===== config.mk =====
export PLATFORM = asap7
export DESIGN_NAME = prog_loader_flat
export DESIGN_NICKNAME = d
export VERILOG_FILES = /design/src/rtl/prog_loader_if.sv /design/src/rtl/prog_loader.sv /design/src/flat_wrapper.sv
export SDC_FILE = /design/constraint.sdc
export NUM_CORES = 1
export LEC_CHECK = 0
export ABC_AREA = 1
export BUFFER_PORTS_ARGS = -buffer_cell BUFx2_ASAP7_75t_R
export CORE_UTILIZATION = 55
export CORNER = BC
export CTS_BUF_LIST = BUFx8_ASAP7_75t_R
export DETAILED_ROUTE_END_ITERATION = 7
export GPL_TIMING_DRIVEN = 0
export PLACE_DENSITY = 0.74
export SYNTH_ARGS = -nofsm -noshare
export SYNTH_HDL_FRONTEND = slang
export SYNTH_SLANG_ARGS = --single-unit

===== constraint.sdc =====
# times in ps, capacitances in fF
create_clock -name clk_i -period 329 [get_ports clk_i]
set_clock_uncertainty 15 [all_clocks]
set_input_delay 16.45 -clock clk_i [delete_from_list [all_inputs] [get_ports clk_i]]
set_output_delay 16.45 -clock clk_i [all_outputs]
set_load 2 [all_outputs]

===== src/rtl/prog_loader_if.sv =====
// Byte-stream input and instruction-memory programming bus of the boot loader.
//   rx_valid/rx_data          : received byte stream (master -> loader)
//   prog_en/prog_addr/prog_data: instruction-memory write port (loader -> memory)
//   start/busy/err            : core release and load status (loader -> system)
interface prog_loader_if;
  logic        rx_valid;
  logic [7:0]  rx_data;
  logic        prog_en;
  logic [31:0] prog_addr;
  logic [31:0] prog_data;
  logic        start;
  logic        busy;
  logic        err;

  modport master (
    output rx_valid, rx_data,
    input  prog_en, prog_addr, prog_data, start, busy, err
  );

  modport slave (
    input  rx_valid, rx_data,
    output prog_en, prog_addr, prog_data, start, busy, err
  );
endinterface


===== src/rtl/prog_loader.sv =====
// Boot-time program loader: parses a length-prefixed, checksummed byte image,
// writes it word-by-word into instruction memory and then releases the core.
//   clk_i : system clock, rising edge
//   rst_i : synchronous active-high reset
//   bus   : prog_loader_if.slave (rx byte stream in; prog write port, start/busy/err out)
module prog_loader #(
  parameter logic [31:0] BASE_ADDR = 32'h0000_0000,
  parameter int unsigned MAX_WORDS = 4096
) (
  input  logic          clk_i,
  input  logic          rst_i,
  prog_loader_if.slave  bus
);

  localparam int unsigned WCW = $clog2(MAX_WORDS + 1);

  typedef enum logic [2:0] {
    S_HDR,
    S_DATA,
    S_CSUM,
    S_RUN,
    S_ERR
  } state_e;

  state_e          state_q;
  logic [7:0]      sum_q;
  logic [1:0]      byte_cnt_q;
  logic [WCW-1:0]  word_cnt_q;
  logic [WCW-1:0]  num_words_q;
  logic [23:0]     shift_q;
  logic            prog_en_q;
  logic [31:0]     prog_addr_q;
  logic [31:0]     prog_data_q;
  logic            start_q;
  logic            busy_q;
  logic            err_q;

  // Little-endian assembly: the newest byte lands on top, so after the 4th
  // byte of a field this is the complete 32-bit value.
  logic [31:0] shift_d;
  logic [7:0]  sum_d;
  assign shift_d = {bus.rx_data, shift_q};
  assign sum_d   = sum_q + bus.rx_data;

  // Loader FSM with registered outputs.
  always_ff @(posedge clk_i) begin
    if (rst_i) begin
      state_q     <= S_HDR;
      sum_q       <= 8'd0;
      byte_cnt_q  <= 2'd0;
      word_cnt_q  <= '0;
      num_words_q <= '0;
      shift_q     <= 24'd0;
      prog_en_q   <= 1'b0;
      prog_addr_q <= BASE_ADDR;
      prog_data_q <= 32'd0;
      start_q     <= 1'b0;
      busy_q      <= 1'b0;
      err_q       <= 1'b0;
    end else begin
      prog_en_q <= 1'b0;
      if (bus.rx_valid) begin
        case (state_q)
          S_HDR: begin
            busy_q     <= 1'b1;
            sum_q      <= sum_d;
            shift_q    <= shift_d[31:8];
            byte_cnt_q <= byte_cnt_q + 2'd1;
            if (byte_cnt_q == 2'd3) begin
              num_words_q <= WCW'(shift_d);
              word_cnt_q  <= '0;
              if (shift_d > 32'(MAX_WORDS)) begin
                state_q <= S_ERR;
                err_q   <= 1'b1;
                busy_q  <= 1'b0;
              end else if (shift_d == 32'd0) begin
                state_q <= S_CSUM;
              end else begin
                state_q <= S_DATA;
              end
            end
          end
          S_DATA: begin
            sum_q      <= sum_d;
            shift_q    <= shift_d[31:8];
            byte_cnt_q <= byte_cnt_q + 2'd1;
            if (byte_cnt_q == 2'd3) begin
              prog_en_q   <= 1'b1;
              prog_addr_q <= BASE_ADDR + (32'(word_cnt_q) << 2);
              prog_data_q <= shift_d;
              word_cnt_q  <= word_cnt_q + WCW'(1);
              if (word_cnt_q == num_words_q - WCW'(1)) begin
                state_q <= S_CSUM;
              end
            end
          end
          S_CSUM: begin
            sum_q  <= sum_d;
            busy_q <= 1'b0;
            if (sum_d == 8'd0) begin
              state_q <= S_RUN;
              start_q <= 1'b1;
            end else begin
              state_q <= S_ERR;
              err_q   <= 1'b1;
            end
          end
          default: ; // S_RUN / S_ERR are terminal and ignore rx bytes
        endcase
      end
    end
  end

  assign bus.prog_en   = prog_en_q;
  assign bus.prog_addr = prog_addr_q;
  assign bus.prog_data = prog_data_q;
  assign bus.start     = start_q;
  assign bus.busy      = busy_q;
  assign bus.err       = err_q;

endmodule


===== src/flat_wrapper.sv =====
// flat-port wrapper written by rule: the top's interface ports become plain ports
module prog_loader_flat 
#(
  parameter logic [31:0] BASE_ADDR = 32'h0000_0000,
  parameter int unsigned MAX_WORDS = 4096
)
  (clk_i, rst_i, bus_rx_valid, bus_rx_data, bus_prog_en, bus_prog_addr, bus_prog_data, bus_start, bus_busy, bus_err);
  prog_loader_if bus_i ();
  input  logic clk_i;
  input  logic rst_i;
  input wire logic [$bits(bus_i.rx_valid)-1:0] bus_rx_valid;
  input wire logic [$bits(bus_i.rx_data)-1:0] bus_rx_data;
  output wire logic [$bits(bus_i.prog_en)-1:0] bus_prog_en;
  output wire logic [$bits(bus_i.prog_addr)-1:0] bus_prog_addr;
  output wire logic [$bits(bus_i.prog_data)-1:0] bus_prog_data;
  output wire logic [$bits(bus_i.start)-1:0] bus_start;
  output wire logic [$bits(bus_i.busy)-1:0] bus_busy;
  output wire logic [$bits(bus_i.err)-1:0] bus_err;
  assign bus_i.rx_valid = bus_rx_valid;
  assign bus_i.rx_data = bus_rx_data;
  assign bus_prog_en = bus_i.prog_en;
  assign bus_prog_addr = bus_i.prog_addr;
  assign bus_prog_data = bus_i.prog_data;
  assign bus_start = bus_i.start;
  assign bus_busy = bus_i.busy;
  assign bus_err = bus_i.err;
  prog_loader #(.BASE_ADDR(BASE_ADDR), .MAX_WORDS(MAX_WORDS)) u_core (.clk_i(clk_i), .rst_i(rst_i), .bus(bus_i));
endmodule

## Yosys cells after proc, flatten, opt, wreduce, memory -nomap -nowiden

Index checks and enable logic that the tools add are counted.

- Add/sub/neg operators: 4
- $lt $le $gt $ge: 1
- Equal/unequal tests: 9
- Muxes and demuxes: 18
- Bitwise operators: 2
- Reductions and logical operators: 18

Operators by type and width:

| operator | number |
|---|---|
| > comparator 32 x 13 -> 1 bit, second input constant | 1 |
| logical NOT 32 bit | 1 |
| two-way mux 13 bit | 2 |
| one-hot mux 13 bit (2 select lines) | 1 |
| two-way mux 3 bit | 5 |
| adder 13 x 1 -> 13 bit, second input constant | 1 |
| == test 13 bit | 1 |
| subtractor 13 x 1 -> 13 bit, second input constant | 1 |
| AND reduction 5 bit | 2 |
| one-hot mux 3 bit (3 select lines) | 1 |
| AND reduction 3 bit | 3 |
| adder 8 bit | 1 |
| logical NOT 8 bit | 1 |
| != test 2 x 1 -> 1 bit, second input constant | 4 |
| two-way mux 1 bit | 6 |
| AND reduction 2 bit | 3 |
| OR reduction 3 bit | 2 |
| one-hot mux 1 bit (2 select lines) | 2 |
| AND reduction 4 bit | 1 |
| nonzero test 2 bit | 2 |
| == test 3 x 1 -> 1 bit, second input constant | 1 |
| == test 3 x 2 -> 1 bit, second input constant | 1 |
| logical NOT 3 bit | 1 |
| nonzero test 3 bit | 1 |
| other kinds (6) | 7 |

- Flip-flop bits (word level): 112
- Input bits: 11
- Output and inout bits: 68
- Logic and storage cells: 64

## Depth between registers and ports, before layout

Gate-level depths: netlist of the first run.

- Word-level depth: 5
- Gate-level depth with buffers: 14
- Depth with buffers taken out: 13

## Least setup slack after synthesis of the first run

No wires, ideal clock.

- Path type: flip-flop to flip-flop
- Start: register u_core.num_words_q[4]
- End: register u_core.state_q[0]
- Library setup time: 15.3 ps
- Arrival: 223.7 ps
- Data required time: 298.7 ps
- Path slack: 75.1 ps
- Cell stages (with the launch flop): 11
- Path buffers: 0
- Clock period less this slack: 253.9 ps
- Cells stage by stage: DFFHQNx1 -> NAND2x1 -> NOR2x1 -> NAND3x1 -> NOR2x1 -> XOR2x2 -> XOR2x2 -> INVx1 -> AOI21x1 -> NOR2x1 -> AOI21x1

- Cells in the longest elaborated chain, start to end: 4

RTL lines:

| element | line | text |
|---|---|---|
| start, declared | prog_loader.sv:29 | `logic [WCW-1:0] num_words_q;` |
| start signal, assigned | prog_loader.sv:70 | `num_words_q <= WCW'(shift_d);` |
| subtractor 13 x 1 -> 13 bit | prog_loader.sv:92 | `if (word_cnt_q == num_words_q - WCW'(1)) begin` |
| == test 13 bit | prog_loader.sv:92 |  |
| != test 2 x 1 -> 1 bit (no source line) | n/a |  |
| AND reduction 5 bit (no source line) | n/a |  |
| end signal, assigned | prog_loader.sv:93 | `state_q <= S_CSUM;` |
| end signal, assigned | prog_loader.sv:101 | `state_q <= S_RUN;` |
| end signal, assigned | prog_loader.sv:104 | `state_q <= S_ERR;` |
| end, declared | prog_loader.sv:25 | `state_e state_q;` |

No other way between the ends.
A chain may end at the register's enable or synchronous reset.

## Worst setup path after layout of the first run

Ends and elaborated chain as after synthesis.

==> results of run 1 <==
-- cells in the mapped netlist (2+ instances only) --
cell type / number / area share, %
AND4x1: 2 / 0.24
INVx2: 6 / 0.40
BUFx3: 3 / 0.30
OR4x1: 10 / 1.2
XNOR2x2: 4 / 0.74
BUFx2: 51 / 4.3
NAND2x2: 4 / 0.67
XOR2x1: 3 / 0.61
AND3x2: 2 / 0.24
NOR2x1: 35 / 3.5
AND3x1: 25 / 2.5
NAND2x1: 97 / 9.8
AOI22x1: 2 / 0.34
OA21x2: 52 / 6.1
DFFHQNx1: 112 / 38
INVx1: 130 / 6.6
AO21x1: 15 / 1.5
XOR2x2: 19 / 3.5
OAI21x1: 16 / 2.2
OA211x2: 62 / 8.4
NOR3x1: 7 / 1.3
NAND3x1: 6 / 1.1
NOR2x2: 2 / 0.34
AOI21x1: 28 / 3.8
AND2x2: 11 / 1.1
-- layout make-up --
type / instances / area (µm²) / area share (%)
well taps: 92 / 2.68 / 2.74
plain buffers: 56 / 4.30 / 4.39
multi-input cells: 407 / 43.5 / 44.4
clock inverters: 4 / 0.335 / 0.342
flip-flops and latches: 112 / 32.7 / 33.3
repair buffers: 76 / 5.54 / 5.66
tie cells: 19 / 0.831 / 0.848
clock buffers: 12 / 2.10 / 2.14
inverters: 136 / 6.04 / 6.16
-- per-stage QoR --
stage	setup slack [ps]	hold WS (ps)	cell area, µm²	power (W)
finish	60.6	3.23	97.9	0.00113
global route	50.4	2.60	97.9	0.00116
CTS	61.2	1.96	97.9	0.00113
detailed placement	58.8	23.2	94.2	0.000789
global placement	60.3	23.3	94.2	0.000786
floorplan	75.1	6.28	87.3	0.000766
-- power breakdown --
part | internal [W] | total (W) | switching, W | leakage [nW]
clock | 0.000172 | 0.000351 | 0.000178 | 2.07
sequential | 0.000539 | 0.000559 | 0.0000202 | 18.3
combinational | 0.000103 | 0.000218 | 0.000115 | 45.3
-- worst min path at each step --
stage,start,end,slack [ps],depth (start not counted)
final,bus_rx_valid,u_core.byte_cnt_q[0],3,4
after global routing,bus_rx_data[4],u_core.shift_q[20],3,4
after CTS,bus_rx_data[4],u_core.shift_q[20],2,4
after detailed placement,u_core.bus.err,u_core.bus.err,23,1
after global placement,u_core.bus.err,u_core.bus.err,23,1
after floorplan,rst_i,u_core.shift_q[8],6,2
-- metal layers --
layer	GRT usage [%]	vias to the layer above	wire, µm
M1	-	2438	-
M2	21.2	3208	636
M3	20.1	262	812
M4	2.07	62	101
M5	3.00	0	50
M6	0	0	0
M7	0	-	0
-- sequential cells by signal (all words and copies together) (netlist names) --
signal / flops
u_core.bus.prog_en: 1
u_core.bus.prog_addr: 13
u_core.bus.start: 1
u_core.num_words_q: 13
u_core.shift_q: 24
u_core.word_cnt_q: 13
u_core.state_q: 3
u_core.sum_q: 8
u_core.bus.busy: 1
u_core.byte_cnt_q: 2
u_core.bus.err: 1
u_core.bus.prog_data: 32
-- worst min-delay path, stage by stage --
cell and delay, ps:
BUFx2 10, BUFx2 16, AND3x1 20, NOR2x1 9
-- cell families (layout without fill, tap and decap cells) --
family          Yosys count  count (layout)
fa+ha+maj                 2               2
compound gates          176             176
simple gates            203             203
other cells               1              19
flops                   112             112
buf+inv                 192             284
xor+xnor                 26              26
-- repair_timing --
item | CTS | global route
endpoints found under the setup margin | 0 | 0
hold buffers | 18 | 0
endpoints found under the hold margin | 17 | 0
==> metrics.txt, run 1 <==
die span in y=14.5 µm; predominant post-synthesis flop cell=DFFHQNx1; fillers=879; Pins Over Slew Limit=0; GRT Util Overall=9.59%; Critical Path End Type=register; Cell Rows=46; slowest stage cell, crit path=DFFHQNx1; R2R Path Start=u_core.num_words_q[4]; die footprint=211 µm²; Residual DRC=0; worst-case clock buffer depth=2; Slew HR=81.8%; port bufs=58; die width=14.5 µm; final cycle utilization of the critical path=81.6%; vias per std cell=6.53; Simple-Gate Fraction of Synth Area=22.5%; R2R Setup Slk=61 ps; CTS root buffer=BUFx8; Yosys warning count=1; Critical Path End=u_core.state_q[0]; cts bufs inserted=9; post-synthesis xor/xnor area fraction=4.87%; Syn Area/Cell=0.121 µm²; Most common cell on crit path=NOR2x1; CP Class=reg2reg; Setup violations, final=0; critical-path cell list=NAND2x1 -> NOR2x1 -> NAND3x1 -> NOR2x1 -> XOR2x2 -> XOR2x2 -> INVx1 -> AOI21x1 -> NOR2x1 -> AOI21x1; GP Congestion=0.536; Critical R2R Capture=u_core.state_q[0]; crit-path max cell delay=51 ps; status=complete, no violations; DRT Pass-1 Iters=3; RSZ-0062 raised after global routing=no; core area=155 µm²; critical path fanouts, max=5; mapped cell area=86.5 µm²; most frequent cells in the layout=INVx1, BUFx2, DFFHQNx1, NAND2x1, OA211x2; first-iteration detailed-routing DRC count=137; worst-skew pair later-pin latency=42 ps; largest family of logic cells by synthesized area=simple AND/OR/NAND/NOR gates; reg2reg path depth=10; GR Overflow Total=0; clock-pin slew on the worst setup and hold paths=15 ps; setup total negative slack=0 ps; adder-cell share of the synthesized area=0.388%; most common cell after layout, fill and taps aside=INVx1; LEAKAGE=65.7 nW; largest net degree at the start of global routing=18; fin crit period=268 ps; synth-to-layout area growth=13.2%; Final Hold Vio Count=0; Post-CTS Repair Setup Buffers=0; I/O pin count=79; sequential area share after synthesis=37.8%; Worst Setup SP=u_core.num_words_q[4]; Routed Antenna Nets=0; first-pass GRT wire length=2630 µm; Async SR Flop Fraction=0%; Initial Utilization=55.8%; diode count=0; htree depth=3; Largest delay share family, worst path=simple AND/OR/NAND/NOR gates; fin cells=914; post-cts resize count=0; Max rail drop VDD=3.39 mV; compound-cell area share of the yosys netlist=22.5%; CTS tree=built; dpl hpwl=1260 µm; Required @ worst endpoint=348 ps; count of cell types in the netlist=33; Fmax=3730 MHz; Data arrival, critical path=288 ps; pwr/cell area=11500 nW/µm²; cell count along the critical path=10; Final nets=829; cell count after placement=880; Sink Count=112; vias in the first global route=5749; Routed WL=1600 µm; MaxCap Viol Count=0; crit start category=register; WL per Instance=1.75 µm; Mapped Cells=712; crit path buf inv count=1; HP Class=in2reg; Seq cells post-synth=112; Slew @ Worst Pin=58.1 ps; DR vias=5970; fin util=63.2%; share of layout cells above drive strength 1=37.8%
Note: power is estimated with default switching activity, not from simulation.
==> inputs of run 2 (changes only) <==
==> constraint.sdc (replaced) <==
# times in ps, capacitances in fF
create_clock -name clk_i -period 270 [get_ports clk_i]
set_clock_uncertainty 15 [all_clocks]
set_input_delay 13.5 -clock clk_i [delete_from_list [all_inputs] [get_ports clk_i]]
set_output_delay 13.5 -clock clk_i [all_outputs]
set_load 2 [all_outputs]
==> run 2 against run 1 <==
Sequential power increased by 22%. Sequential share of layout area decreased by 0.10 points. Routed wire length is 0.25% higher. Total power is 22% higher. Maximum frequency is 3.3% higher. Die area unchanged. Cell area rose by 0.36%. Critical path depth rose by 2. Via count up 0.28%. Critical path type unchanged. Largest cell class unchanged.
==> metrics.txt, run 2 (synthesis results as in run 1) <==
LEAKAGE=66.0 nW (+0.47%); R2R Setup Slk=10 ps (-50 ps); Routed Antenna Nets=0 (unchanged); Required @ worst endpoint=291 ps (-58 ps); most common cell after layout, fill and taps aside=INVx1; Residual DRC=0 (unchanged); crit start category=register; final cycle utilization of the critical path=96.2% (+15 points); fin util=63.4% (+0.23 points); critical path fanouts, max=10 (+5); Initial Utilization=55.8% (unchanged); Post-CTS Repair Setup Buffers=0 (unchanged); fin crit period=260 ps (-8.68 ps); cts bufs inserted=9 (unchanged); Cell Rows=46 (unchanged); first-pass GRT wire length=2640 µm (+0.23%); dpl hpwl=1260 µm (unchanged); Final nets=831 (+0.24%); vias in the first global route=5763 (+0.24%); CTS root buffer=BUFx8; Pins Over Slew Limit=0 (unchanged); largest net degree at the start of global routing=18 (unchanged); reg2reg path depth=12 (+2); MaxCap Viol Count=0 (unchanged); die footprint=211 µm² (unchanged); worst-skew pair later-pin latency=43 ps (about the same); Slew @ Worst Pin=58.3 ps (+0.179 ps); DRT Pass-1 Iters=3 (unchanged); R2R Path Start=u_core.num_words_q[0]; Final Hold Vio Count=0 (unchanged); first-iteration detailed-routing DRC count=117 (-15%); WHS Endpoint=u_core.bus.start; P_sw=0.000381 W (+22%); RSZ-0062 raised after global routing=no; Routed WL=1600 µm (+0.25%); GRT Util Overall=9.60% (+0.017 points); Critical Path End Type=register; diode count=0 (unchanged); Slew HR=81.8% (about the same); GR Overflow Total=0 (unchanged); Pint=0.000993 W (+22%); status=complete, no violations; synth-to-layout area growth=13.6%; CP Class=reg2reg; number of flip-flops in the largest register=32 (unchanged); Setup violations, final=0 (unchanged); pwr/cell area=14000 nW/µm² (+21%); cell count after placement=880 (unchanged); vias per std cell=6.54 (about the same); overall power=0.00137 W (+22%); port bufs=58 (unchanged); HP Class=in2reg; CTS tree=built; I/O pin count=79 (unchanged); share of layout cells above drive strength 1=38.3% (+0.51 points); fillers=885 (+0.68%); Net Sw Frac=27.7% (-0.082 points); hold_sp=bus_rx_valid; Critical R2R Capture=u_core.state_q[0]; Clock power frac=30.9% (-0.2 points); WL per Instance=1.75 µm (about the same); Data arrival, critical path=280 ps (-8 ps); hold-critical path depth=4 (unchanged); core area=155 µm² (unchanged); die span in y=14.5 µm (unchanged); Flop pwr share=49.5% (about the same); GP Congestion=0.536 (unchanged); most frequent cells in the layout=INVx1, BUFx2, DFFHQNx1, NAND2x1, OA211x2; DR vias=5987 (+0.28%); combinational power share=19.5% (+0.2 points); Fmax=3850 MHz (+3.3%); Sink Count=112 (unchanged); die width=14.5 µm (unchanged); worst-case clock buffer depth=2 (unchanged); fin cells=916 (+0.22%); htree depth=3 (unchanged); clock-pin slew on the worst setup and hold paths=15 ps (about the same); Max rail drop VDD=4.13 mV (+22%)
## run 2: changes by cell type in the layout (fill, tap and decap cells not counted), sizes merged
| cell | before | now |
|---|---|---|
| BUF | 144 | 146 |
## run 2: what timing repair did
action                                 4_1_cts  5_1_grt
hold buffers                                20        0
setup endpoints to repair                    0        2
gates resized for setup                      0        3
endpoints found under the hold margin       25        0
## run 2: area by class of cell
class | count | area (µm²) | share of cell area [%]
buffer | 56 | 4.30 | 4.38
tap | 92 | 2.68 | 2.73
tie | 19 | 0.831 | 0.845
inverter | 136 | 6.04 | 6.14
sequential | 112 | 32.7 | 33.2
clock inverter | 4 | 0.335 | 0.341
multi-input combinational | 407 | 43.7 | 44.4
clock buffer | 12 | 2.10 | 2.14
timing repair buffer | 78 | 5.69 | 5.78
## run 2: critical path: stages (launching register included)
cell	delay, ps
DFFHQNx2	54
NAND2x2	20
NOR2x2	28
NAND2x1	16
XOR2x2	24
XOR2x1	18
NAND2x1	14
INVx2	6
NAND2x1	10
NOR2x1	11
AOI21x1	14
NOR2x1	11
AOI21x1	9
## run 2: through the flow
stage	TNS [ps]	hold WS (ps)	area, µm²	worst slack, ps
6_report	0	2.36	98.3	10.3
5_1_grt	0	1.31	98.3	0.315
4_1_cts	0	0.618	98.1	2.21
3_5_place_dp	-0.175	21.6	94.2	-0.175
3_3_place_gp	0	21.7	94.2	1.29
2_1_floorplan	0	3.33	87.3	16.1
## run 2: worst max path at each step
stage                               start                 to  slack (ps)  depth (start not counted)
floorplan           u_core.num_words_q[4]  u_core.state_q[0]          16                         10
detailed placement  u_core.num_words_q[4]  u_core.state_q[0]        -0.2                         11
global placement    u_core.num_words_q[4]  u_core.state_q[0]           1                         10
global route        u_core.num_words_q[2]  u_core.state_q[0]         0.3                         12
finish              u_core.num_words_q[0]  u_core.state_q[0]          10                         12
CTS                 u_core.num_words_q[4]  u_core.state_q[0]           2                         11
## run 2: power groups by stage
stage	sequential (W)	clock [W]	combinational, W
2_1_floorplan	0.000699	0	0.000234
6_report	0.000681	0.000425	0.000268
4_1_cts	0.000681	0.000430	0.000266
3_5_place_dp	0.000702	0	0.000259
5_1_grt	0.000682	0.000448	0.000280
3_3_place_gp	0.000702	0	0.000256
## run 2: metal layers
layer	vias up	global-route usage, %	routed length (µm)
M1	2441	-	-
M3	247	20.1	816
M4	61	2.08	94
M5	0	3.00	50
M7	-	0	0
M6	0	0	0
M2	3238	21.3	642
==> inputs of run 3 (changes only) <==
--- a/config.mk
+++ b/config.mk
@@ -7,12 +7,12 @@
 export LEC_CHECK = 0
 export ABC_AREA = 1
 export BUFFER_PORTS_ARGS = -buffer_cell BUFx2_ASAP7_75t_R
-export CORE_UTILIZATION = 55
+export CORE_UTILIZATION = 35
 export CORNER = BC
 export CTS_BUF_LIST = BUFx8_ASAP7_75t_R
 export DETAILED_ROUTE_END_ITERATION = 7
 export GPL_TIMING_DRIVEN = 0
-export PLACE_DENSITY = 0.74
+export PLACE_DENSITY = 0.51
 export SYNTH_ARGS = -nofsm -noshare
 export SYNTH_HDL_FRONTEND = slang
 export SYNTH_SLANG_ARGS = --single-unit
==> run 3 against run 2 <==
Cell area is 2.1% higher. Critical path depth is 1 higher. Count of clock-buffer cells in the layout is 3 lower. Worst hold slack got worse by 1.2 ps. Largest power group unchanged. Largest cell class unchanged. Global-route usage is 2.8 points lower. Total power down 0.33%. Critical endpoint is now u_core.bus.start. Non-clock buffer count up 10. Via count down 0.22%.
==> metrics.txt, run 3 (synthesis results as in run 1) <==
final cycle utilization of the critical path=97.1% (+0.91 points); fin cells=949 (+3.6%); share of layout cells above drive strength 1=39.6% (+1.3 points); fin crit period=262 ps (+2.45 ps); most common cell after layout, fill and taps aside=BUFx2; core area=241 µm² (+56%); DR vias=5974 (-0.22%); setup total negative slack=0 ps (unchanged); dpl hpwl=1390 µm (+9.8%); vias per std cell=6.30 (-3.7%); synth-to-layout area growth=16.0%; htree depth=3 (unchanged); Setup violations, final=0 (unchanged); die footprint=314 µm² (+49%); Data arrival, critical path=283 ps (+2 ps); worst-skew pair later-pin latency=44 ps (+2 ps); Cell Rows=57 (+24%); most frequent cells in the layout=BUFx2, INVx1, DFFHQNx1, NAND2x1, OA211x2; port bufs=58 (unchanged); Flop pwr share=49.7% (+0.2 points); Final Hold Vio Count=0 (unchanged); clock-pin slew on the worst setup and hold paths=19 ps (+4 ps); fin util=41.6% (-22 points); PnR worst setup slack=7.84 ps (-2.45 ps); Routed WL=1780 µm (+11%); Sink Count=112 (unchanged); crit start category=register; die width=17.7 µm (+22%); GP Congestion=0.543 (+1.3%); CTS tree=built; Pint=0.000960 W (-3.4%); pwr/cell area=13700 nW/µm² (-2.4%); status=complete, no violations; overall power=0.00137 W (-0.33%); Required @ worst endpoint=291 ps (about the same); first-iteration detailed-routing DRC count=96 (-18%); number of flip-flops in the largest register=32 (unchanged); critical path fanouts, max=3 (-7); GRT Util Overall=6.78% (-2.8 points); GR Layer Usage M4=1.40% (-0.68 points); diode count=0 (unchanged); Max rail drop VDD=3.03 mV (-27%); Slew @ Worst Pin=60.1 ps (+1.84 ps); busiest layer in global routing=M2; DRT Pass-1 Iters=4 (+1); Routed Antenna Nets=0 (unchanged); HP Class=in2reg; MaxCap Viol Count=0 (unchanged); Fmax=3810 MHz (-0.93%); combinational power share=20.3% (+0.8 points); CTS root buffer=BUFx8; P_sw=0.000410 W (+7.5%); Slew HR=81.2% (-0.57 points); CP Class=reg2reg; Critical Path End Type=register; Initial Utilization=35.9% (-20 points); largest net degree at the start of global routing=20 (+2); Final nets=842 (+1.3%); die span in y=17.7 µm (+22%); M2 usage=15.6% (-5.7 points); Clock power frac=30.0% (-0.9 points); cts bufs inserted=9 (unchanged); worst-case clock buffer depth=2 (unchanged); cell count after placement=902 (+2.5%); GR Overflow Total=0 (unchanged); vias in the first global route=5665 (-1.7%); M3 Use GR=13.9% (-6.2 points); first-pass GRT wire length=2770 µm (+5.0%); Pins Over Slew Limit=0 (unchanged); WL per Instance=1.87 µm (+6.9%); DP Worst Slack=-4.54 ps (-4.36 ps); Residual DRC=0 (unchanged); LEAKAGE=67.3 nW (+2.0%); Net Sw Frac=29.9% (+2.2 points); I/O pin count=79 (unchanged)
## run 3: power groups by stage
| stage | Sequential [W] | Combinational, W | Clock [W] |
|---|---|---|---|
| detailed placement | 0.000703 | 0.000260 | 0 |
| floorplan | 0.000699 | 0.000234 | 0 |
| global route | 0.000681 | 0.000292 | 0.000436 |
| CTS | 0.000681 | 0.000269 | 0.000419 |
| global placement | 0.000703 | 0.000259 | 0 |
| finish | 0.000680 | 0.000278 | 0.000411 |
## run 3: layout make-up
type	count	area, µm²
well taps	114	3.32
clock buffers	9	1.57
repair buffers	88	6.59
inverters	136	6.04
clock inverters	7	1.08
flip-flops and latches	112	32.7
fillers	1253	141
multi-input cells	408	43.9
plain buffers	56	4.30
tie cells	19	0.831
## run 3: timing repair
action / in CTS / in global routing
setup endpoints to repair: 2 / 3
setup buffers: 0 / 8
endpoints found under the hold margin: 26 / 0
gates resized for setup: 1 / 6
hold buffers: 22 / 0
pin swaps: 0 / 2
gates cloned: 0 / 1
## run 3: worst max-delay path: stages (launching register included)
cell and delay (ps):
DFFHQNx1 43, INVx1 13, NAND2x1 11, FAx1 41, BUFx3 19, NOR3x1 11
NAND2x1 10, AOI21x1 11, NAND2x1 8, NOR2x1 9, NAND2x1 12, INVx1 13
AND3x1 20, OA21x2 16
## run 3: metal layers
layer / vias to the layer above / wire (µm)
M7: - / 0
M6: 0 / 0
M5: 0 / 48
M4: 60 / 74
M3: 224 / 877
M2: 3226 / 778
M1: 2464 / -
## run 3: worst paths after layout
| kind | start | slack [ps] | to | cells past startpoint |
|---|---|---|---|---|
| worst max register to register | u_core.sum_q[0] | 8 | u_core.bus.start | 13 |
| worst max-delay path | u_core.sum_q[0] | 8 | u_core.bus.start | 13 |
| worst min register to register | u_core.bus.err | 22 | u_core.bus.err | 1 |
| worst min-delay path | bus_rx_data[5] | 1 | u_core.shift_q[21] | 4 |
## run 3: per-stage QoR
stage | instance area (µm²) | hold slack [ps]
floorplan | 87.3 | 3.33
global placement | 94.8 | 21.6
detailed placement | 94.8 | 21.3
CTS | 99.2 | 0.957
global route | 100 | 1.56
finish | 100 | 1.16
